$ cat config.mk
export PLATFORM = ihp-sg13g2
export DESIGN_NAME = fetch_queue_flat
export DESIGN_NICKNAME = d
export VERILOG_FILES = /design/src/rtl/fetch_queue_if.sv /design/src/rtl/fetch_queue.sv /design/src/flat_wrapper.sv
export SDC_FILE = /design/constraint.sdc
export NUM_CORES = 1
export LEC_CHECK = 0
export ABC_AREA = 1
export ABC_CLOCK_PERIOD_IN_PS = 1000
export BUFFER_PORTS_ARGS = -buffer_cell sg13g2_buf_2
export CAP_MARGIN = 20
export CORE_MARGIN = 25
export CORE_UTILIZATION = 52
export CTS_CLUSTER_SIZE = 6
export DETAILED_ROUTE_END_ITERATION = 16
export PLACE_DENSITY = 0.84
export SLEW_MARGIN = 5
export SYNTH_ARGS = -nofsm -noshare
export SYNTH_HDL_FRONTEND = slang
export SYNTH_SLANG_ARGS = --single-unit
$ cat constraint.sdc
create_clock -name clk -period 1 [get_ports clk]
set_input_delay 0.1 -clock clk [delete_from_list [all_inputs] [get_ports clk]]
set_output_delay 0.1 -clock clk [all_outputs]
set_load 0.05 [all_outputs]
$ cat src/rtl/fetch_queue_if.sv
// Handshake bundle between fetch, the prefetch queue and the issue register.
// Valid/ready: a transfer happens on a rising edge where valid and ready are
// both high and flush is low; ready never depends on valid, and the queue's
// ready/valid outputs come straight from registers.
interface fetch_queue_if #(
   parameter int DEPTH = 4,
   parameter int AW    = 32
);
   localparam int CW = $clog2(DEPTH) + 1;

   logic          push_valid_fq_i;
   logic [AW-1:0] push_pc_fq_i;
   logic [AW-1:0] push_instr_fq_i;
   logic          push_ready_fq_o;
   logic          pop_valid_fq_o;
   logic [AW-1:0] pop_pc_fq_o;
   logic [AW-1:0] pop_instr_fq_o;
   logic          pop_ready_fq_i;
   logic          flush_fq_i;
   logic [CW-1:0] count_fq_o;

   // Queue side
   modport slave (
      input  push_valid_fq_i, push_pc_fq_i, push_instr_fq_i,
      input  pop_ready_fq_i, flush_fq_i,
      output push_ready_fq_o, pop_valid_fq_o, pop_pc_fq_o, pop_instr_fq_o,
      output count_fq_o
   );

   // Fetch / issue side
   modport master (
      output push_valid_fq_i, push_pc_fq_i, push_instr_fq_i,
      output pop_ready_fq_i, flush_fq_i,
      input  push_ready_fq_o, pop_valid_fq_o, pop_pc_fq_o, pop_instr_fq_o,
      input  count_fq_o
   );
endinterface

$ cat src/rtl/fetch_queue.sv
// Instruction prefetch queue: DEPTH-entry circular buffer of {PC+4, instr}
// with first-word fall-through head, registered ready/valid/count, and a
// flush that empties the queue at the edge that samples it.
module fetch_queue #(
   parameter int DEPTH = 4,
   parameter int AW    = 32
) (
   input  logic          clk,
   input  logic          reset,
   fetch_queue_if.slave  fq
);
   localparam int PW = $clog2(DEPTH);
   localparam int CW = PW + 1;
   localparam logic [PW-1:0] PTR_ONE  = PW'(1);
   localparam logic [CW-1:0] CNT_ONE  = CW'(1);
   localparam logic [CW-1:0] CNT_FULL = CW'(DEPTH);

   logic [AW-1:0] r_pc_mem    [DEPTH];
   logic [AW-1:0] r_instr_mem [DEPTH];
   logic [PW-1:0] r_wr_ptr;
   logic [PW-1:0] r_rd_ptr;
   logic [CW-1:0] r_count;

   logic w_push_ready;
   logic w_pop_valid;
   logic w_push;
   logic w_pop;

   // Ready/valid come only from the count register; a full queue refuses a
   // push even when it is popping in the same cycle.
   assign w_push_ready = (r_count < CNT_FULL);
   assign w_pop_valid  = (r_count != '0);
   assign w_push = fq.push_valid_fq_i & w_push_ready & ~fq.flush_fq_i;
   assign w_pop  = w_pop_valid & fq.pop_ready_fq_i & ~fq.flush_fq_i;

   assign fq.push_ready_fq_o = w_push_ready;
   assign fq.pop_valid_fq_o  = w_pop_valid;
   assign fq.count_fq_o      = r_count;
   // Head is always driven from storage; consumers qualify with pop_valid.
   assign fq.pop_pc_fq_o     = r_pc_mem[r_rd_ptr];
   assign fq.pop_instr_fq_o  = r_instr_mem[r_rd_ptr];

   // Pointer, count and storage update; reset beats flush beats handshakes.
   always_ff @(posedge clk) begin
      if (reset) begin
         r_wr_ptr <= '0;
         r_rd_ptr <= '0;
         r_count  <= '0;
         for (int i = 0; i < DEPTH; i++) begin
            r_pc_mem[i]    <= '0;
            r_instr_mem[i] <= '0;
         end
      end else if (fq.flush_fq_i) begin
         // Storage is left as is; only the bookkeeping is cleared.
         r_wr_ptr <= '0;
         r_rd_ptr <= '0;
         r_count  <= '0;
      end else begin
         if (w_push) begin
            r_pc_mem[r_wr_ptr]    <= fq.push_pc_fq_i;
            r_instr_mem[r_wr_ptr] <= fq.push_instr_fq_i;
            r_wr_ptr              <= r_wr_ptr + PTR_ONE;
         end
         if (w_pop) begin
            r_rd_ptr <= r_rd_ptr + PTR_ONE;
         end
         case ({w_push, w_pop})
            2'b10:   r_count <= r_count + CNT_ONE;
            2'b01:   r_count <= r_count - CNT_ONE;
            default: r_count <= r_count;
         endcase
      end
   end
endmodule

$ cat src/flat_wrapper.sv
// flat-port wrapper written by rule: the top's interface ports become plain ports
module fetch_queue_flat 
#(
   parameter int DEPTH = 4,
   parameter int AW    = 32
)
  (clk, reset, fq_push_valid_fq_i, fq_push_pc_fq_i, fq_push_instr_fq_i, fq_pop_ready_fq_i, fq_flush_fq_i, fq_push_ready_fq_o, fq_pop_valid_fq_o, fq_pop_pc_fq_o, fq_pop_instr_fq_o, fq_count_fq_o);
  fetch_queue_if #(.DEPTH(DEPTH), .AW(AW)) fq_i ();
  input  logic clk;
  input  logic reset;
  input wire logic [$bits(fq_i.push_valid_fq_i)-1:0] fq_push_valid_fq_i;
  input wire logic [$bits(fq_i.push_pc_fq_i)-1:0] fq_push_pc_fq_i;
  input wire logic [$bits(fq_i.push_instr_fq_i)-1:0] fq_push_instr_fq_i;
  input wire logic [$bits(fq_i.pop_ready_fq_i)-1:0] fq_pop_ready_fq_i;
  input wire logic [$bits(fq_i.flush_fq_i)-1:0] fq_flush_fq_i;
  output wire logic [$bits(fq_i.push_ready_fq_o)-1:0] fq_push_ready_fq_o;
  output wire logic [$bits(fq_i.pop_valid_fq_o)-1:0] fq_pop_valid_fq_o;
  output wire logic [$bits(fq_i.pop_pc_fq_o)-1:0] fq_pop_pc_fq_o;
  output wire logic [$bits(fq_i.pop_instr_fq_o)-1:0] fq_pop_instr_fq_o;
  output wire logic [$bits(fq_i.count_fq_o)-1:0] fq_count_fq_o;
  assign fq_i.push_valid_fq_i = fq_push_valid_fq_i;
  assign fq_i.push_pc_fq_i = fq_push_pc_fq_i;
  assign fq_i.push_instr_fq_i = fq_push_instr_fq_i;
  assign fq_i.pop_ready_fq_i = fq_pop_ready_fq_i;
  assign fq_i.flush_fq_i = fq_flush_fq_i;
  assign fq_push_ready_fq_o = fq_i.push_ready_fq_o;
  assign fq_pop_valid_fq_o = fq_i.pop_valid_fq_o;
  assign fq_pop_pc_fq_o = fq_i.pop_pc_fq_o;
  assign fq_pop_instr_fq_o = fq_i.pop_instr_fq_o;
  assign fq_count_fq_o = fq_i.count_fq_o;
  fetch_queue #(.DEPTH(DEPTH), .AW(AW)) u_core (.clk(clk), .reset(reset), .fq(fq_i));
endmodule
$ cat ihp-sg13g2_excerpts/config.mk
# Some lines of ihp-sg13g2/config.mk
# A value set with ?= is a default, which the design's own settings replace.
export DONT_USE_CELLS += \
sg13g2_lgcp_1 \
sg13g2_sighold \
sg13g2_slgcp_1 \
sg13g2_dfrbp_2
export IO_PLACER_V ?= Metal2
export IO_PLACER_H ?= Metal3
export MIN_ROUTING_LAYER    ?= Metal2
export MAX_ROUTING_LAYER    ?= Metal5
$ cat ihp-sg13g2_excerpts/tech.lef
# Some lines of ihp-sg13g2/lef/sg13g2_tech.lef
LAYER Metal1
  TYPE ROUTING ;
  DIRECTION HORIZONTAL ;
  PITCH 0.42 ;
  WIDTH 0.16 ;
END Metal1
LAYER Metal2
  TYPE ROUTING ;
  DIRECTION VERTICAL ;
  PITCH 0.48 ;
  WIDTH 0.20 ;
END Metal2
LAYER Metal3
  TYPE ROUTING ;
  DIRECTION HORIZONTAL ;
  PITCH 0.42 ;
  WIDTH 0.20 ;
END Metal3
LAYER Metal4
  TYPE ROUTING ;
  DIRECTION VERTICAL ;
  PITCH 0.48 ;
  WIDTH 0.20 ;
END Metal4
LAYER Metal5
  TYPE ROUTING ;
  DIRECTION HORIZONTAL ;
  PITCH 0.42 ;
  WIDTH 0.20 ;
END Metal5
# Some lines of ihp-sg13g2/lef/sg13g2_stdcell.lef
SITE CoreSite
  CLASS CORE ;
  SIZE 0.48 BY 3.78 ;
END CoreSite
$ cat ihp-sg13g2_excerpts/setRC.tcl
# Some lines of ihp-sg13g2/setRC.tcl
# kohm/um and pF/um, for estimates until the routed wires are extracted.
set_layer_rc -layer Metal2 -resistance 2.53519E-03 -capacitance 1.69121E-04
set_layer_rc -layer Metal3 -resistance 1.54329E-03 -capacitance 1.82832E-04
set_layer_rc -layer Metal4 -resistance 6.31424E-04 -capacitance 1.66454E-04
set_layer_rc -layer Metal5 -resistance 6.84051E-04 -capacitance 8.57431E-05
set_wire_rc -signal -resistance 2.07259E-03 -capacitance 1.73072E-04
set_wire_rc -clock -resistance 2.48603E-03 -capacitance 1.44812E-04
$ cat ihp-sg13g2_excerpts/cells.lib
/* Excerpt of the cell library that the flow read, with its values unchanged. It holds, for a
   selection of cell families, the type with the most total area after synthesis of the first run.
   Some cells of the worst setup path after synthesis of the first run are included. Some of that
   path's arcs have their delay table, in full. Further tables are examples, with their first few
   index points only. Other cells, attributes and tables are omitted. */
/* ihp-sg13g2/lib/sg13g2_stdcell_typ_1p20V_25C.lib */
library (sg13g2_stdcell_typ_1p20V_25C) {
  delay_model : table_lookup;
  capacitive_load_unit (1,pf);
  leakage_power_unit : "1pW";
  time_unit : "1ns";
  voltage_unit : "1V";
  nom_temperature : 25;
  nom_voltage : 1.2;
  operating_conditions (sg13g2_stdcell_typ_1p20V_25C) {
    process : 1;
    temperature : 25;
    voltage : 1.2;
  }
  lu_table_template (TIMING_DELAY_7x7ds1) {
    variable_1 : input_net_transition;
    variable_2 : total_output_net_capacitance;
  }
  power_lut_template (passive_POWER_7x1ds1) {
    variable_1 : input_transition_time;
  }
  cell (sg13g2_dfrbpq_1) {
    area : 48.9888;
    cell_leakage_power : 510.516;
    pin (Q) {
      direction : "output";
      function : "IQ";
      timing () {
        related_pin : "CLK";
        timing_sense : non_unate;
        timing_type : rising_edge;
        cell_fall (TIMING_DELAY_7x7ds1) {
          index_1 ("0.0186, 0.0966, 0.174, 0.3294, 0.6408, 1.263, 2.5074");
          index_2 ("0.001, 0.0234, 0.039, 0.0648, 0.108, 0.18, 0.3");
          values ( \
            "0.154285, 0.209118, 0.243731, 0.300859, 0.396453, 0.555453, 0.820278", \
            "0.191894, 0.246853, 0.281603, 0.338701, 0.434144, 0.593605, 0.857955", \
            "0.217177, 0.272107, 0.306819, 0.363899, 0.459339, 0.618299, 0.883161", \
            "0.253708, 0.308658, 0.343414, 0.400468, 0.495945, 0.654813, 0.919667", \
            "0.304544, 0.359502, 0.394272, 0.451322, 0.546755, 0.705678, 0.97054", \
            "0.373717, 0.428682, 0.463415, 0.520528, 0.615938, 0.774976, 1.03977", \
            "0.460282, 0.51517, 0.549932, 0.607023, 0.702482, 0.861511, 1.12629" \
          );
        }
      }
    }
    pin (CLK) {
      direction : "input";
      capacitance : 0.00276968;
      internal_power () {
        rise_power (passive_POWER_7x1ds1) {
          index_1 ("0.0186, 0.0966");
          values ( \
            "0.0110468, 0.0106605" \
          );
        }
      }
    }
    pin (D) {
      direction : "input";
      capacitance : 0.00141962;
    }
    pin (RESET_B) {
      direction : "input";
      capacitance : 0.00508666;
    }
    ff (IQ,IQN) {
      clear : "RESET_B'";
      clocked_on : "CLK";
      next_state : "D";
    }
  }
  cell (sg13g2_nand2_1) {
    area : 7.2576;
    cell_leakage_power : 81.2456;
    pin (Y) {
      direction : "output";
      function : "!(A*B)";
      timing () {
        related_pin : "A";
        timing_sense : negative_unate;
        timing_type : combinational;
        cell_fall (TIMING_DELAY_7x7ds1) {
          index_1 ("0.0186, 0.0966, 0.174, 0.3294, 0.6408, 1.263, 2.5074");
          index_2 ("0.001, 0.0234, 0.039, 0.0648, 0.108, 0.18, 0.3");
          values ( \
            "0.0301493, 0.124142, 0.187883, 0.29313, 0.469409, 0.762919, 1.25192", \
            "0.0529312, 0.165599, 0.230177, 0.335584, 0.511926, 0.805905, 1.2946", \
            "0.0657727, 0.201198, 0.27019, 0.377409, 0.55381, 0.84744, 1.33675", \
            "0.083334, 0.257155, 0.338092, 0.455491, 0.636576, 0.930417, 1.41947", \
            "0.108238, 0.339725, 0.442995, 0.58445, 0.789091, 1.09727, 1.58804", \
            "0.142924, 0.458353, 0.594399, 0.778627, 1.03151, 1.38982, 1.91688", \
            "0.191579, 0.617376, 0.80621, 1.05328, 1.38733, 1.84044, 2.47157" \
          );
        }
      }
    }
    pin (A) {
      direction : "input";
      capacitance : 0.00288593;
    }
    pin (B) {
      direction : "input";
      capacitance : 0.00297812;
    }
  }
  cell (sg13g2_o21ai_1) {
    area : 9.072;
    cell_leakage_power : 126.64;
    pin (Y) {
      direction : "output";
      function : "!((A1+A2)*B1)";
    }
    pin (A1) {
      direction : "input";
      capacitance : 0.00337155;
    }
    pin (A2) {
      direction : "input";
      capacitance : 0.0033406;
    }
    pin (B1) {
      direction : "input";
      capacitance : 0.00320963;
    }
  }
}
== After elaboration in Yosys (flattened, before gate mapping) ==
Memories as Yosys holds them, arrays and structs flattened. A register that Yosys moved wholly into a read port is not among the register bits.
Index checks and enable logic that the tools add are counted.

* Bits in registers: 7
* Latch bits: 0
* RAM bits: 256
* Memory bits (read-only): 0
* Input port bits: 69
* Output and inout bits: 69
* Word-level logic and storage cells: 39
* Memories: 2

* $add $sub $neg: 4
* Multiply operators: 0
* Divide/modulo/power cells: 0
* Order comparisons: 1
* Eq/ne operators: 2
* Shifts and indexed selects: 0
* Muxes and demuxes: 17
* Bitwise logic cells: 5
* Reductions and logical operators: 5

{| class="wikitable"
|+ Memories
! name !! words !! width !! read ports !! clocked after memory_dff !! write ports !! RTL line !! RTL
|-
| u_core.r_instr_mem || 4 || 32 || 1 || 1 || 4 || fetch_queue.sv:19 || <nowiki>logic [AW-1:0] r_instr_mem [DEPTH];</nowiki>
|-
| u_core.r_pc_mem || 4 || 32 || 1 || 1 || 4 || fetch_queue.sv:18 || <nowiki>logic [AW-1:0] r_pc_mem [DEPTH];</nowiki>
|}

{| class="wikitable"
|+ Operator list
! cell !! number
|-
| 32-bit 2-to-1 mux || 2
|-
| 32-bit OR reduction || 2
|-
| 2-bit 2-to-1 mux || 6
|-
| 1-bit 2-to-1 mux || 8
|-
| 3-bit one-hot mux with 2 select lines || 1
|-
| 2-bit by 1-bit adder with 2-bit output, second input constant || 2
|-
| 1-bit bitwise AND || 4
|-
| 3-bit by 1-bit adder with 3-bit output, second input constant || 1
|-
| 3-bit < comparator, second input constant || 1
|-
| 3-bit nonzero test || 1
|-
| 3-bit by 1-bit subtractor with 3-bit output, second input constant || 1
|-
| 2-bit by 1-bit equality test with 1-bit output, second input constant || 1
|-
| 2-bit equality test, second input constant || 1
|-
| 2-bit nonzero test || 1
|-
| 2-bit OR reduction || 1
|-
| 1-bit NOT || 1
|}

== Logic depth before layout (Yosys ltp) ==
Gate-level depths: netlist of the first run.

* Word-level depth: 9
* Gate-level depth with buffers: 10
* Depth with buffers taken out: 8

== Least setup slack after synthesis of the first run ==
Ideal clock, no wire load.

* Path type: register -> register
* Start point: reg u_core.r_count[0], in the netlist u_core.fq.count_fq_o[0]
* End point: reg u_core.r_count[0], in the netlist u_core.fq.count_fq_o[0]
* Setup time: 0.119 ns
* Arrival time: 1.106 ns
* Data required time: 0.881 ns
* Slack: -0.225 ns
* Stages on the path, launching flop included: 9
* Buffers on the path: 0
* Period minus slack after synthesis: 1.225 ns
* Cells stage by stage: dfrbpq_1 > nor2_1 > nand2_1 > nand2_1 > nand2_1 > nand2_1 > nand2_1 > nand2_1 > nor2_1

* Cells in the longest elaborated chain, start to end: 5
* Elaborated cells between the ends (all ways): 12
* Classes of those cells: add/sub (2); order compare (1); eq/ne (2); mux (1); bitwise (4); reduce/logical (2)

{| class="wikitable"
|+ Ends and longest elaborated chain
! element !! RTL line !! RTL
|-
| from (decl) || fetch_queue.sv:22 || <nowiki>logic [CW-1:0] r_count;</nowiki>
|-
| from (signal assigned) || fetch_queue.sv:68 || <nowiki>2'b10: r_count <= r_count + CNT_ONE;</nowiki>
|-
| from (signal assigned) || fetch_queue.sv:69 || <nowiki>2'b01: r_count <= r_count - CNT_ONE;</nowiki>
|-
| from (signal assigned) || fetch_queue.sv:70 || <nowiki>default: r_count <= r_count;</nowiki>
|-
| 3-bit nonzero test (*) || fetch_queue.sv:32 || <nowiki>assign w_pop_valid = (r_count != '0);</nowiki>
|-
| via fq_pop_valid_fq_o || flat_wrapper.sv:17 || <nowiki>output wire logic [$bits(fq_i.pop_valid_fq_o)-1:0] fq_pop_valid_fq_o;</nowiki>
|-
| 1-bit bitwise AND (*) (2 in series) || fetch_queue.sv:34 || <nowiki>assign w_pop = w_pop_valid & fq.pop_ready_fq_i & ~fq.flush_fq_i;</nowiki>
|-
| 2-bit by 1-bit equality test with 1-bit output or 2-bit equality test (tied branches) || fetch_queue.sv:67 || <nowiki>case ({w_push, w_pop})</nowiki>
|-
| 3-bit one-hot mux with 2 select lines or 2-bit nonzero test (tied branches) || -- ||
|}

The timed path passes the listed nets; every way through them passes the cells marked *.
A chain may end at the register's enable or synchronous reset.

== The excerpt's cells in the synthesized netlist of the first run ==
{| class="wikitable"
|+ Instances and area
! cell type !! number !! total area (µm²)
|-
| dfrbpq_1 || 265 || 12982.0
|-
| nand2_1 || 403 || 2924.8
|-
| o21ai_1 || 259 || 2349.6
|-
| other types (16) || 401 || 3668.1
|-
| total || 1328 || 21924.6
|}

== Slew, load and delay along the worst setup path after synthesis of the first run ==
Ideal clock, no wire load.

* Path type: register -> register
* Launch clock arrival: 0.0000 ns

{| class="wikitable"
|+ Arcs
! cell type !! timing arc !! transitions !! slew at the input (ns) !! fanout !! load (pF) !! arc delay (ns) !! output arrival (ns)
|-
| dfrbpq_1 || CLK -> Q || rise -> fall || 0.0000 || 5 || 0.0618 || 0.2853 || 0.2853
|-
| nor2_1 || A -> Y || fall -> rise || 0.1932 || 4 || 0.0118 || 0.1562 || 0.4414
|-
| nand2_1 || A -> Y || rise -> fall || 0.1376 || 2 || 0.0528 || 0.3085 || 0.7499
|-
| nand2_1 || A -> Y || fall -> rise || 0.3063 || 2 || 0.0059 || 0.0967 || 0.8466
|-
| nand2_1 || A -> Y || rise -> fall || 0.0832 || 3 || 0.0086 || 0.0860 || 0.9326
|-
| nand2_1 || B -> Y || fall -> rise || 0.0701 || 2 || 0.0059 || 0.0600 || 0.9926
|-
| nand2_1 || A -> Y || rise -> fall || 0.0470 || 1 || 0.0028 || 0.0468 || 1.0393
|-
| nand2_1 || A -> Y || fall -> rise || 0.0580 || 1 || 0.0030 || 0.0400 || 1.0794
|-
| nor2_1 || B -> Y || rise -> fall || 0.0306 || 1 || 0.0014 || 0.0263 || 1.1056
|}

* Arrival time: 1.1056 ns
* Data required time: 0.8805 ns
* Slack: -0.2251 ns

==> results of run 1 <==
==> power groups by stage <==
| stage | clock network (uW) | registers [uW] | logic (uW) |
|---|---|---|---|
| floorplan | 0 | 14700 | 742 |
| detailed placement | 0 | 14700 | 1180 |
| global route | 11700 | 14600 | 1740 |
| CTS | 11200 | 14600 | 1440 |
| finish | 11300 | 14600 | 1640 |
| global placement | 0 | 14700 | 1160 |
==> layer usage <==
layer	track usage, %	part of all wire, %	vias to the layer above
Metal5	0	0.16	-
Metal4	0.199	9.3	14
Metal1	-	-	5580
Metal2	29.3	52	5910
Metal3	15.5	39	942
==> placed cells by master, fill, tap and decap left out, types with 3 or more instances in the layout <==
cell type  instances
tiehi            265
buf_4             32
nand2_2           54
buf_16           114
nor2_1             7
a22oi_1           64
buf_8            147
nor2_2             3
dfrbpq_2           5
a21oi_1           79
dfrbpq_1         260
a21oi_2           56
o21ai_1          259
inv_2              3
inv_4              5
inv_1             72
buf_1             38
nand3_1            6
buf_2             94
nand2_1          349
==> synthesized netlist by cell type (all sizes together) <==
cell type,number,area share (%)
o21ai,259,11
nor2b,2,0.083
buf,100,5.0
tiehi,1,0.033
a22oi,64,3.2
a21oi,135,5.6
nand2,403,13
dfrbpq,265,59
and2,1,0.041
nand3,6,0.25
nor3,3,0.12
nor2,10,0.35
inv,79,2.1
==> cells by family (layout without fill, tap and decap cells) <==
group	Yosys count	in the layout	synth area share, %
AOI/OAI and AO/OA	458	458	19.5
and+or+nand+nor	425	425	14.2
DFF	265	265	59.2
buffers and inverters	179	508	7.10
other	1	265	0.0331
==> layout make-up <==
class                           instances  area (um^2)
Clock inverter                          2         16.3
Timing Repair Buffer                  365         7840
Sequential cell                       265        13000
Multi-Input combinational cell        883         7900
Inverter                               79          470
Tie cell                              265         1920
Fill cell                            1221         7400
Clock buffer                           62         2430
==> timing repair <==
item | CTS | global route
setup buffers | 14 | 15
pin swaps | 49 | 85
hold buffers | 2 | 0
setup endpoints to repair | 322 | 330
resized for setup | 265 | 209
hold endpoints to repair | 3 | 0
gates cloned | 0 | 0
==> tightest hold or removal path, stage by stage <==
cell     delay, ns
buf_2         0.06
inv_1         0.08
o21ai_1       0.08
==> worst max-delay path by stage <==
| stage | slack (ns) | start | cells after the start | end |
|---|---|---|---|---|
| final | -0.35 | flop | 6 | fq_pop_pc_fq_o[21] |
| after global routing | -0.44 | flop | 6 | fq_pop_pc_fq_o[21] |
| after CTS | -0.33 | flop | 6 | fq_pop_pc_fq_o[11] |
| after global placement | -0.08 | u_core.fq.count_fq_o[2]$_SDFFE_PP0P_ | 9 | u_core.r_instr_mem[1][6]$_SDFFCE_PN0P_ |
| after floorplan | -0.08 | u_core.fq.count_fq_o[2]$_SDFFE_PP0P_ | 9 | u_core.r_instr_mem[3][31]$_DFFE_PP_ |
| after detailed placement | -0.17 | u_core.fq.count_fq_o[2]$_SDFFE_PP0P_ | 9 | u_core.r_pc_mem[1][26]$_SDFFCE_PN0P_ |
==> stage by stage <==
step / utilization (%) / hold WS (ns)
after floorplan: - / 0.240
after CTS: 77.4 / 0.00686
after detailed placement: 65.6 / 0.280
final: 81.9 / 0.0292
after global placement: 65.6 / 0.276
after global routing: 81.9 / 0.000242
==> sequential cells by signal (all words and copies together) (netlist names), named ones only <==
| register | count |
|---|---|
| u_core.r_instr_mem | 128 |
| u_core.r_wr_ptr | 2 |
| u_core.r_rd_ptr | 2 |
| u_core.r_pc_mem | 128 |
| u_core.fq.count_fq_o | 3 |
==> impl_metrics.toml, run 1 <==
[critical_path]
path_buf_inv = 4
cp.required_ns = 0.90
cp_common_cell = "buf_8"
path_cells = "buf_8 -> buf_16 -> buf_8 -> a21oi_1 -> a22oi_1 -> buf_8"
cp_top_family = "buffers and inverters"
startpoint_type = "flop"
rr_startpoint = "u_core.fq.count_fq_o[2]$_SDFFE_PP0P_"
slowest_stage = "dfrbpq_2"
arrival_ns = 1.25
crit_fanout = 8
reg2reg_to = "u_core.r_pc_mem[0][31]$_SDFFCE_PN0P_"
end_kind = "primary output"
reg2regPathDepth = 10
reg2reg_slack_ns = -0.32
critPathKind = "reg -> out"
slowest_delay_ns = 0.25

[power]
p_sw_share_pct = 16.9
p_switching_uw = 4670
peakVddDrop_v = 0.0137
combPwrFrac_pct = 6.0
p_seq_share_pct = 53.1
p_per_area_nw_per_um2 = 821
pwr-share-clk_pct = 40.9
intPower_uw = 22900
leakage_uw = 0.868
power_uw = 27600

[clocking]
cts_buffers = 54
clk_latency_ns = 0.32
clock_path_buffers = 3
cts_tree = "built"
cts_root_buffer = "buf_8"
path_clk_slew_ns = 0.02
h-tree-depth = 3
cts.sinks = 265

[drt]
drt_iter0_drc = 1422
wl_per_cell_um = 32.9
remaining_drc_errors = 0
wl_metal2_um = 32800
routed-wl-metal4_um = 5910
dr.pass1.iters = 5
num_vias = 12400
ant_nets = 0
wirelength_um = 63200
vias_per_cell = 6.48
wl_metal3_um = 24400

[sta]
max_freq_ghz = 0.742
min_period_ns = 1.35
report.final.slew_viol_count = 0
final-setup-viol-count = 323
fin_skew_ns = 0.00740
setup_tns_ns = -71.84
fin_crit_sh_pct = 135
relSlewSlack_pct = 91.3
rsz0062_at_grt = "true"
fin_ws_ns = -0.348
hold_viol_final = 0
drv_fanout = 0
worst_pin_slew_ns = 0.218

[die]
num_rows = 53
start_util_pct = 53.5
tap_cells = 0
die_h_um = 255
die_area_um2 = 65200
design.core.area_um2 = 41000
io_pins = 138
die-width_um = 255

[placement]
place_area_um2 = 26900
dpl.cell_count = 1835
port-buffer-count = 137
pre_cts_ws_ns = -0.166
place_congestion = 0.540
hpwl_um = 37800

[hold_path]
hp-class = "in -> reg"
hold_start = "fq_push_pc_fq_i[2]"
hold-path-endpoint = "u_core.r_pc_mem[0][2]$_SDFFCE_PN0P_"
hold_depth = 3

[cells_and_area]
synthToLayoutAreaGrowth_pct = 53.1
final_cells = 1921
n_antenna_cell = 0
finish.instance_area_um2 = 33600
nNetsFinal = 1982
drive_above_1_share_pct = 26.9

[global_route]
grt_first_pass_wirelength_um = 83500
track_usage_pct = 10.9
grt_pass1_vias = 11500
grt_max_degree = 9
grt-ovfl-total = 0
antenna_found_initial = 0

[synth]
synthDistinctLibCells = 19
syn_area_um2 = 21900
ys.warnings.count = 1
ys_seq_area_share_pct = 59.2
avgSynthCellArea_um2 = 16.5
synth_cells = 1328
synth-seq-cells = 265

[run]
drv_cap = 0

[outcome]
violations = "negative setup slack"
status = "complete, but fails checks"
Power figures use the tool's default switching activity.
==> inputs of run 2 (changes only) <==
- ABC_AREA: 1 -> default
- CELL_PAD_IN_SITES_DETAIL_PLACEMENT: default -> 0
- CELL_PAD_IN_SITES_GLOBAL_PLACEMENT: default -> 2
- CORE_UTILIZATION: 52 -> 38
- CTS_BUF_LIST: default -> sg13g2_buf_4 sg13g2_buf_8
- PLACE_DENSITY: 0.84 -> 0.85
==> run 2 against run 1 <==
The run still ends with negative setup slack unresolved. Sequential power hardly changed. Via count down 25%. Final area is 5.5% lower. Synthesized cell count decreased by 12%. Critical path depth fell by 2.
==> impl_metrics.toml, run 2 <==
[critical_path]
end_kind = "primary output"
cp.required_ns = 0.90
path_buf_inv = 3
critPathKind = "reg -> out"
crit_fanout = 8
slowest_stage = "mux4_1"
cp_top_family = "buffers and inverters"
slowest_delay_ns = 0.26
startpoint_type = "flop"
arrival_ns = 1.12
path_cells = "buf_8 -> buf_2 -> mux4_1 -> buf_4"

[outcome]
violations = "negative setup slack"
status = "complete, but fails checks"

[placement]
place_area_um2 = 27800
dpl.cell_count = 1648
port-buffer-count = 137
hpwl_um = 35900
place_congestion = 0.501

[synth]
synthMostInstantiatedCell = "dfrbpq_1"
syn_area_um2 = 23400
ys.warnings.count = 1
synth_area_leaders = "dfrbpq_1 55%, mux4_1 10%, nand2_1 8.1%"
synthDistinctLibCells = 27
ys_seq_area_share_pct = 55.4
synth_cells = 1169
synth_top_area_share_pct = 55.4
synthFlopType = "dfrbpq_1"
ys_top_cells_by_count = "265 x dfrbpq_1, 260 x nand2_1, 198 x o21ai_1"
yosys.area.top_type = "dfrbpq_1"
synth-seq-cells = 265
avgSynthCellArea_um2 = 20.0

[clocking]
cts.sinks = 265
clk_latency_ns = 0.29
clock_path_buffers = 3
cts_root_buffer = "buf_8"
cts_buffers = 54
path_clk_slew_ns = 0.03
cts_tree = "built"
h-tree-depth = 3

[sta]
fin_crit_sh_pct = 122
whs_ns = 0.0227
max_freq_ghz = 0.823
drv_fanout = 0
min_period_ns = 1.22
fin_ws_ns = -0.216
final-setup-viol-count = 257
fin_skew_ns = 0.00746
report.final.slew_viol_count = 0
rsz0062_at_grt = "true"
worst_pin_slew_ns = 0.246
hold_viol_final = 0
relSlewSlack_pct = 90.2

[cells_and_area]
regArea_um2 = 13000
layout_common_cells = "265 x tiehi, 260 x dfrbpq_1, 259 x nand2_1"
finish.instance_area_um2 = 31700
multi_input_area_um2 = 8270
nNetsFinal = 1871
n_fill_cell = 3337
final_cells = 1808
synthToLayoutAreaGrowth_pct = 35.4
drive_above_1_share_pct = 18.9
final_common_cell = "tiehi"
n_antenna_cell = 0

[global_route]
track_usage_pct = 7.01
grt_max_degree = 9
grt_pass1_vias = 10200
grt_first_pass_wirelength_um = 72800
antenna_found_initial = 0
grt-ovfl-total = 0

[die]
die_h_um = 298
die_area_um2 = 89000
io_pins = 138
start_util_pct = 38.5
num_rows = 65
die-width_um = 298
tap_cells = 0
design.core.area_um2 = 60900

[drt]
wl_per_cell_um = 26.5
drt_iter0_drc = 362
remaining_drc_errors = 0
ant_nets = 0
num_vias = 9376
wirelength_um = 48000
dr.pass1.iters = 4
vias_per_cell = 5.19

[power]
p_per_area_nw_per_um2 = 745
leakage_uw = 2.06
power_uw = 23600
peakVddDrop_v = 0.0134

[run]
drv_cap = 0

[hold_path]
hp-class = "in -> reg"
-- run 2: metal layers --
layer / global-route usage, % / vias to the layer above / wire length, um
Metal3: 11.4 / 63 / 21200
Metal5: 0 / - / 3
Metal2: 17.1 / 4148 / 26200
Metal1: - / 5163 / -
Metal4: 0.0721 / 2 / 469
-- run 2: path summary, 6_finish.rpt --
kind                                           startpoint                                 endpoint  slack (ns)  cells after the start
hold reg to reg   u_core.r_instr_mem[2][22]$_SDFFCE_PN0P_  u_core.r_instr_mem[2][22]$_SDFFCE_PN0P_        0.29                      2
setup reg to reg          u_core.r_wr_ptr[0]$_SDFFE_PP0P_         u_core.r_pc_mem[3][20]$_DFFE_PP_       -0.08                      8
hold / removal                        fq_push_pc_fq_i[31]     u_core.r_pc_mem[1][31]$_SDFFCE_PN0P_        0.02                      3
setup / recovery                                     flop                       fq_pop_pc_fq_o[10]       -0.22                      4
-- run 2: cells by family (layout without fill, tap and decap cells) --
| kind of cell | count (synthesis) | after routing | share of synthesized area (%) |
|---|---|---|---|
| mux | 130 | 130 | 15.5 |
| buf+inv | 217 | 592 | 9.23 |
| other cells | 1 | 265 | 0.0310 |
| flops | 265 | 265 | 55.4 |
| compound gates | 205 | 205 | 7.95 |
| xor+xnor | 4 | 4 | 0.248 |
| simple gates | 347 | 347 | 11.6 |
-- run 2: through the flow --
stage / util, % / setup slack [ns] / setup TNS (ns)
floorplan: - / -0.0854 / -10.09
global placement: 45.6 / -0.101 / -7.78
detailed placement: 45.6 / -0.303 / -22.87
CTS: 51.7 / -0.267 / -24.04
global route: 52.1 / -0.310 / -38.70
finish: 52.1 / -0.216 / -15.94
-- run 2: what timing repair did --
| action | CTS | global route |
|---|---|---|
| resized for setup | 137 | 10 |
| setup buffers | 18 | 19 |
| hold buffers | 61 | 0 |
| setup endpoints to repair | 296 | 318 |
| pin swaps | 8 | 6 |
| endpoints found under the hold margin | 182 | 0 |
-- run 2: final cells by class --
type	count	share of cell area, %
Clock buffer	57	4.24
Inverter	133	2.28
Timing Repair Buffer	397	20.2
Clock inverter	5	0.103
Sequential cell	265	41.0
Tie cell	265	6.07
Multi-Input combinational cell	686	26.1
-- run 2: power by group --
part | switching, uW | total (uW) | internal [uW]
combinational | 872 | 1780 | 908
clock | 2990 | 7200 | 4200
sequential | 63.9 | 14700 | 14600
-- run 2: worst register-to-register path: cells and delay by family, from the launching register on --
family | cells | stage delay, ns
compound gates | 2 | 0.18
flops | 1 | 0.20
simple gates | 1 | 0.10
buf+inv | 5 | 0.48
==> inputs of run 3 (changes only) <==
- PLACE_DENSITY: 0.85 -> default
- PLACE_DENSITY_LB_ADDON: default -> 0.2
==> run 3 against run 2 <==
Final cell count stayed put. The flow still finishes with violations (negative setup slack). Non-clock buffer count stayed put. Core utilization is 3.3 points higher. Clock power hardly changed. Wire length is 3.2% higher. Count of clock-buffer cells in the layout stayed put. Register-to-register slack hardly changed. Sequential power hardly changed. Worst hold slack better by 0.11 ns. Maximum frequency is 0.97% lower. Final area is 6.4% higher. Critical path depth stayed put.
==> impl_metrics.toml, run 3 (synthesis results as in run 2) <==
[die]
io_pins = 138
tap_cells = 0
die-width_um = 298
design.core.area_um2 = 60900
num_rows = 65
die_h_um = 298
die_area_um2 = 89000
start_util_pct = 38.5

[drt]
remaining_drc_errors = 0
vias_per_cell = 5.20
drt_iter0_drc = 309
ant_nets = 0
wirelength_um = 49500
wl_per_cell_um = 27.4
num_vias = 9394
dr.pass1.iters = 4

[cells_and_area]
layout_common_cells = "265 x tiehi, 258 x dfrbpq_1, 198 x o21ai_1"
multi_input_area_um2 = 8900
nNetsFinal = 1871
fin_util_pct = 55.4
n_fill_cell = 3192
final_common_cell = "tiehi"
drive_above_1_share_pct = 29.9
n_antenna_cell = 0
regArea_um2 = 13000
synthToLayoutAreaGrowth_pct = 44.0

[clocking]
h-tree-depth = 3
cts_root_buffer = "buf_8"
path_clk_slew_ns = 0.03
clk_latency_ns = 0.29
cts_tree = "built"
cts_buffers = 54
cts.sinks = 265
clock_path_buffers = 3

[power]
power_uw = 23700
p_per_area_nw_per_um2 = 704
peakVddDrop_v = 0.0124
leakage_uw = 1.99

[sta]
worst_pin_slew_ns = 0.234
relSlewSlack_pct = 90.7
max_freq_ghz = 0.815
report.final.slew_viol_count = 0
final-setup-viol-count = 279
fin_crit_sh_pct = 123
min_period_ns = 1.23
drv_fanout = 0
hold_viol_final = 0
fin_ws_ns = -0.228
rsz0062_at_grt = "true"
fin_skew_ns = 0.00763

[placement]
hpwl_um = 36600
place_congestion = 0.506
port-buffer-count = 137
pre_cts_ws_ns = -0.137

[hold_path]
hp-class = "in -> reg"

[critical_path]
rr_startpoint = "u_core.fq.count_fq_o[2]$_SDFFE_PP0P_"
end_kind = "primary output"
cp-endpoint = "fq_pop_pc_fq_o[8]"
arrival_ns = 1.13
cp.required_ns = 0.90
critPathKind = "reg -> out"
reg2reg_slack_ns = -0.09
crit_fanout = 7
startpoint_type = "flop"
reg2regPathDepth = 8
reg2reg_to = "u_core.r_instr_mem[2][31]$_SDFFCE_PN0P_"

[global_route]
grt_first_pass_wirelength_um = 74600
antenna_found_initial = 0
grt_pass1_vias = 10300
track_usage_pct = 7.22
grt-ovfl-total = 0
grt_max_degree = 9

[run]
drv_cap = 0

[outcome]
status = "complete, but fails checks"
violations = "negative setup slack"
run 3: cell types whose count changed in the layout (fill, tap and decap cells not counted), moves of 3 or more:
cell	previous run	this run
buf_4	59	63
buf_8	141	125
buf_16	26	68
buf_1	63	36
nand2_1	259	87
dlygate4sd3_1	61	64
nand2_2	1	173
buf_2	104	98
run 3: power by group:
group	switching [uW]	total [uW]	internal, uW
Combinational	925	1900	978
Sequential	62.2	14700	14600
Clock	2980	7180	4200
run 3: area by class of cell:
| class | instances | share of cell area (%) |
|---|---|---|
| Clock buffer | 57 | 3.99 |
| Clock inverter | 5 | 0.0969 |
| Inverter | 133 | 2.15 |
| Multi-Input combinational cell | 686 | 26.4 |
| Sequential cell | 265 | 38.5 |
| Tie cell | 265 | 5.70 |
| Timing Repair Buffer | 397 | 23.1 |
run 3: how the worst min path moves through the flow:
| stage | startpoint | end | slack, ns | depth (start not counted) |
|---|---|---|---|---|
| after floorplan | fq_push_instr_fq_i[0] | u_core.r_instr_mem[1][0]$_SDFFCE_PN0P_ | 0.20 | 2 |
| after global placement | u_core.r_pc_mem[2][13]$_SDFFCE_PN0P_ | u_core.r_pc_mem[2][13]$_SDFFCE_PN0P_ | 0.28 | 2 |
| after detailed placement | u_core.r_instr_mem[2][12]$_SDFFCE_PN0P_ | u_core.r_instr_mem[2][12]$_SDFFCE_PN0P_ | 0.29 | 2 |
| after CTS | fq_pop_ready_fq_i | u_core.fq.count_fq_o[0]$_SDFFE_PP0P_ | 0.10 | 4 |
| after global routing | fq_pop_ready_fq_i | u_core.fq.count_fq_o[2]$_SDFFE_PP0P_ | 0.13 | 4 |
| final | fq_pop_ready_fq_i | u_core.fq.count_fq_o[0]$_SDFFE_PP0P_ | 0.13 | 4 |
run 3: repair_timing:
item	CTS	global route
hold endpoints to repair	176	0
gates resized for setup	317	124
setup buffers	20	18
endpoints found under the setup margin	302	315
pin swaps	28	6
hold buffers	64	0
run 3: critical path, cell delays in order (launching register included):
cell	delay, ns
dfrbpq_2	0.22
buf_8	0.12
buf_16	0.09
mux4_1	0.26
buf_4	0.13
run 3: per-stage QoR:
stage | hold WS, ns | cell area [um^2] | std cells | TNS [ns]
after floorplan | 0.196 | 25400 | 1433 | -10.09
after global placement | 0.281 | 27600 | 1644 | -10.01
after detailed placement | 0.285 | 27600 | 1644 | -15.50
after CTS | 0.103 | 32500 | 1790 | -23.12
after global routing | 0.132 | 33700 | 1808 | -44.33
final | 0.135 | 33700 | 1808 | -20.03
run 3: per-layer routing:
metal | routed length (um) | GRT usage [%] | share of wire (%) | up-vias
Metal5 | 0 | 0 | 0 | -
Metal4 | 303 | 0 | 0.61 | 0
Metal3 | 22800 | 12.3 | 46 | 32
Metal2 | 26400 | 17.0 | 53 | 4196
Metal1 | - | - | - | 5166
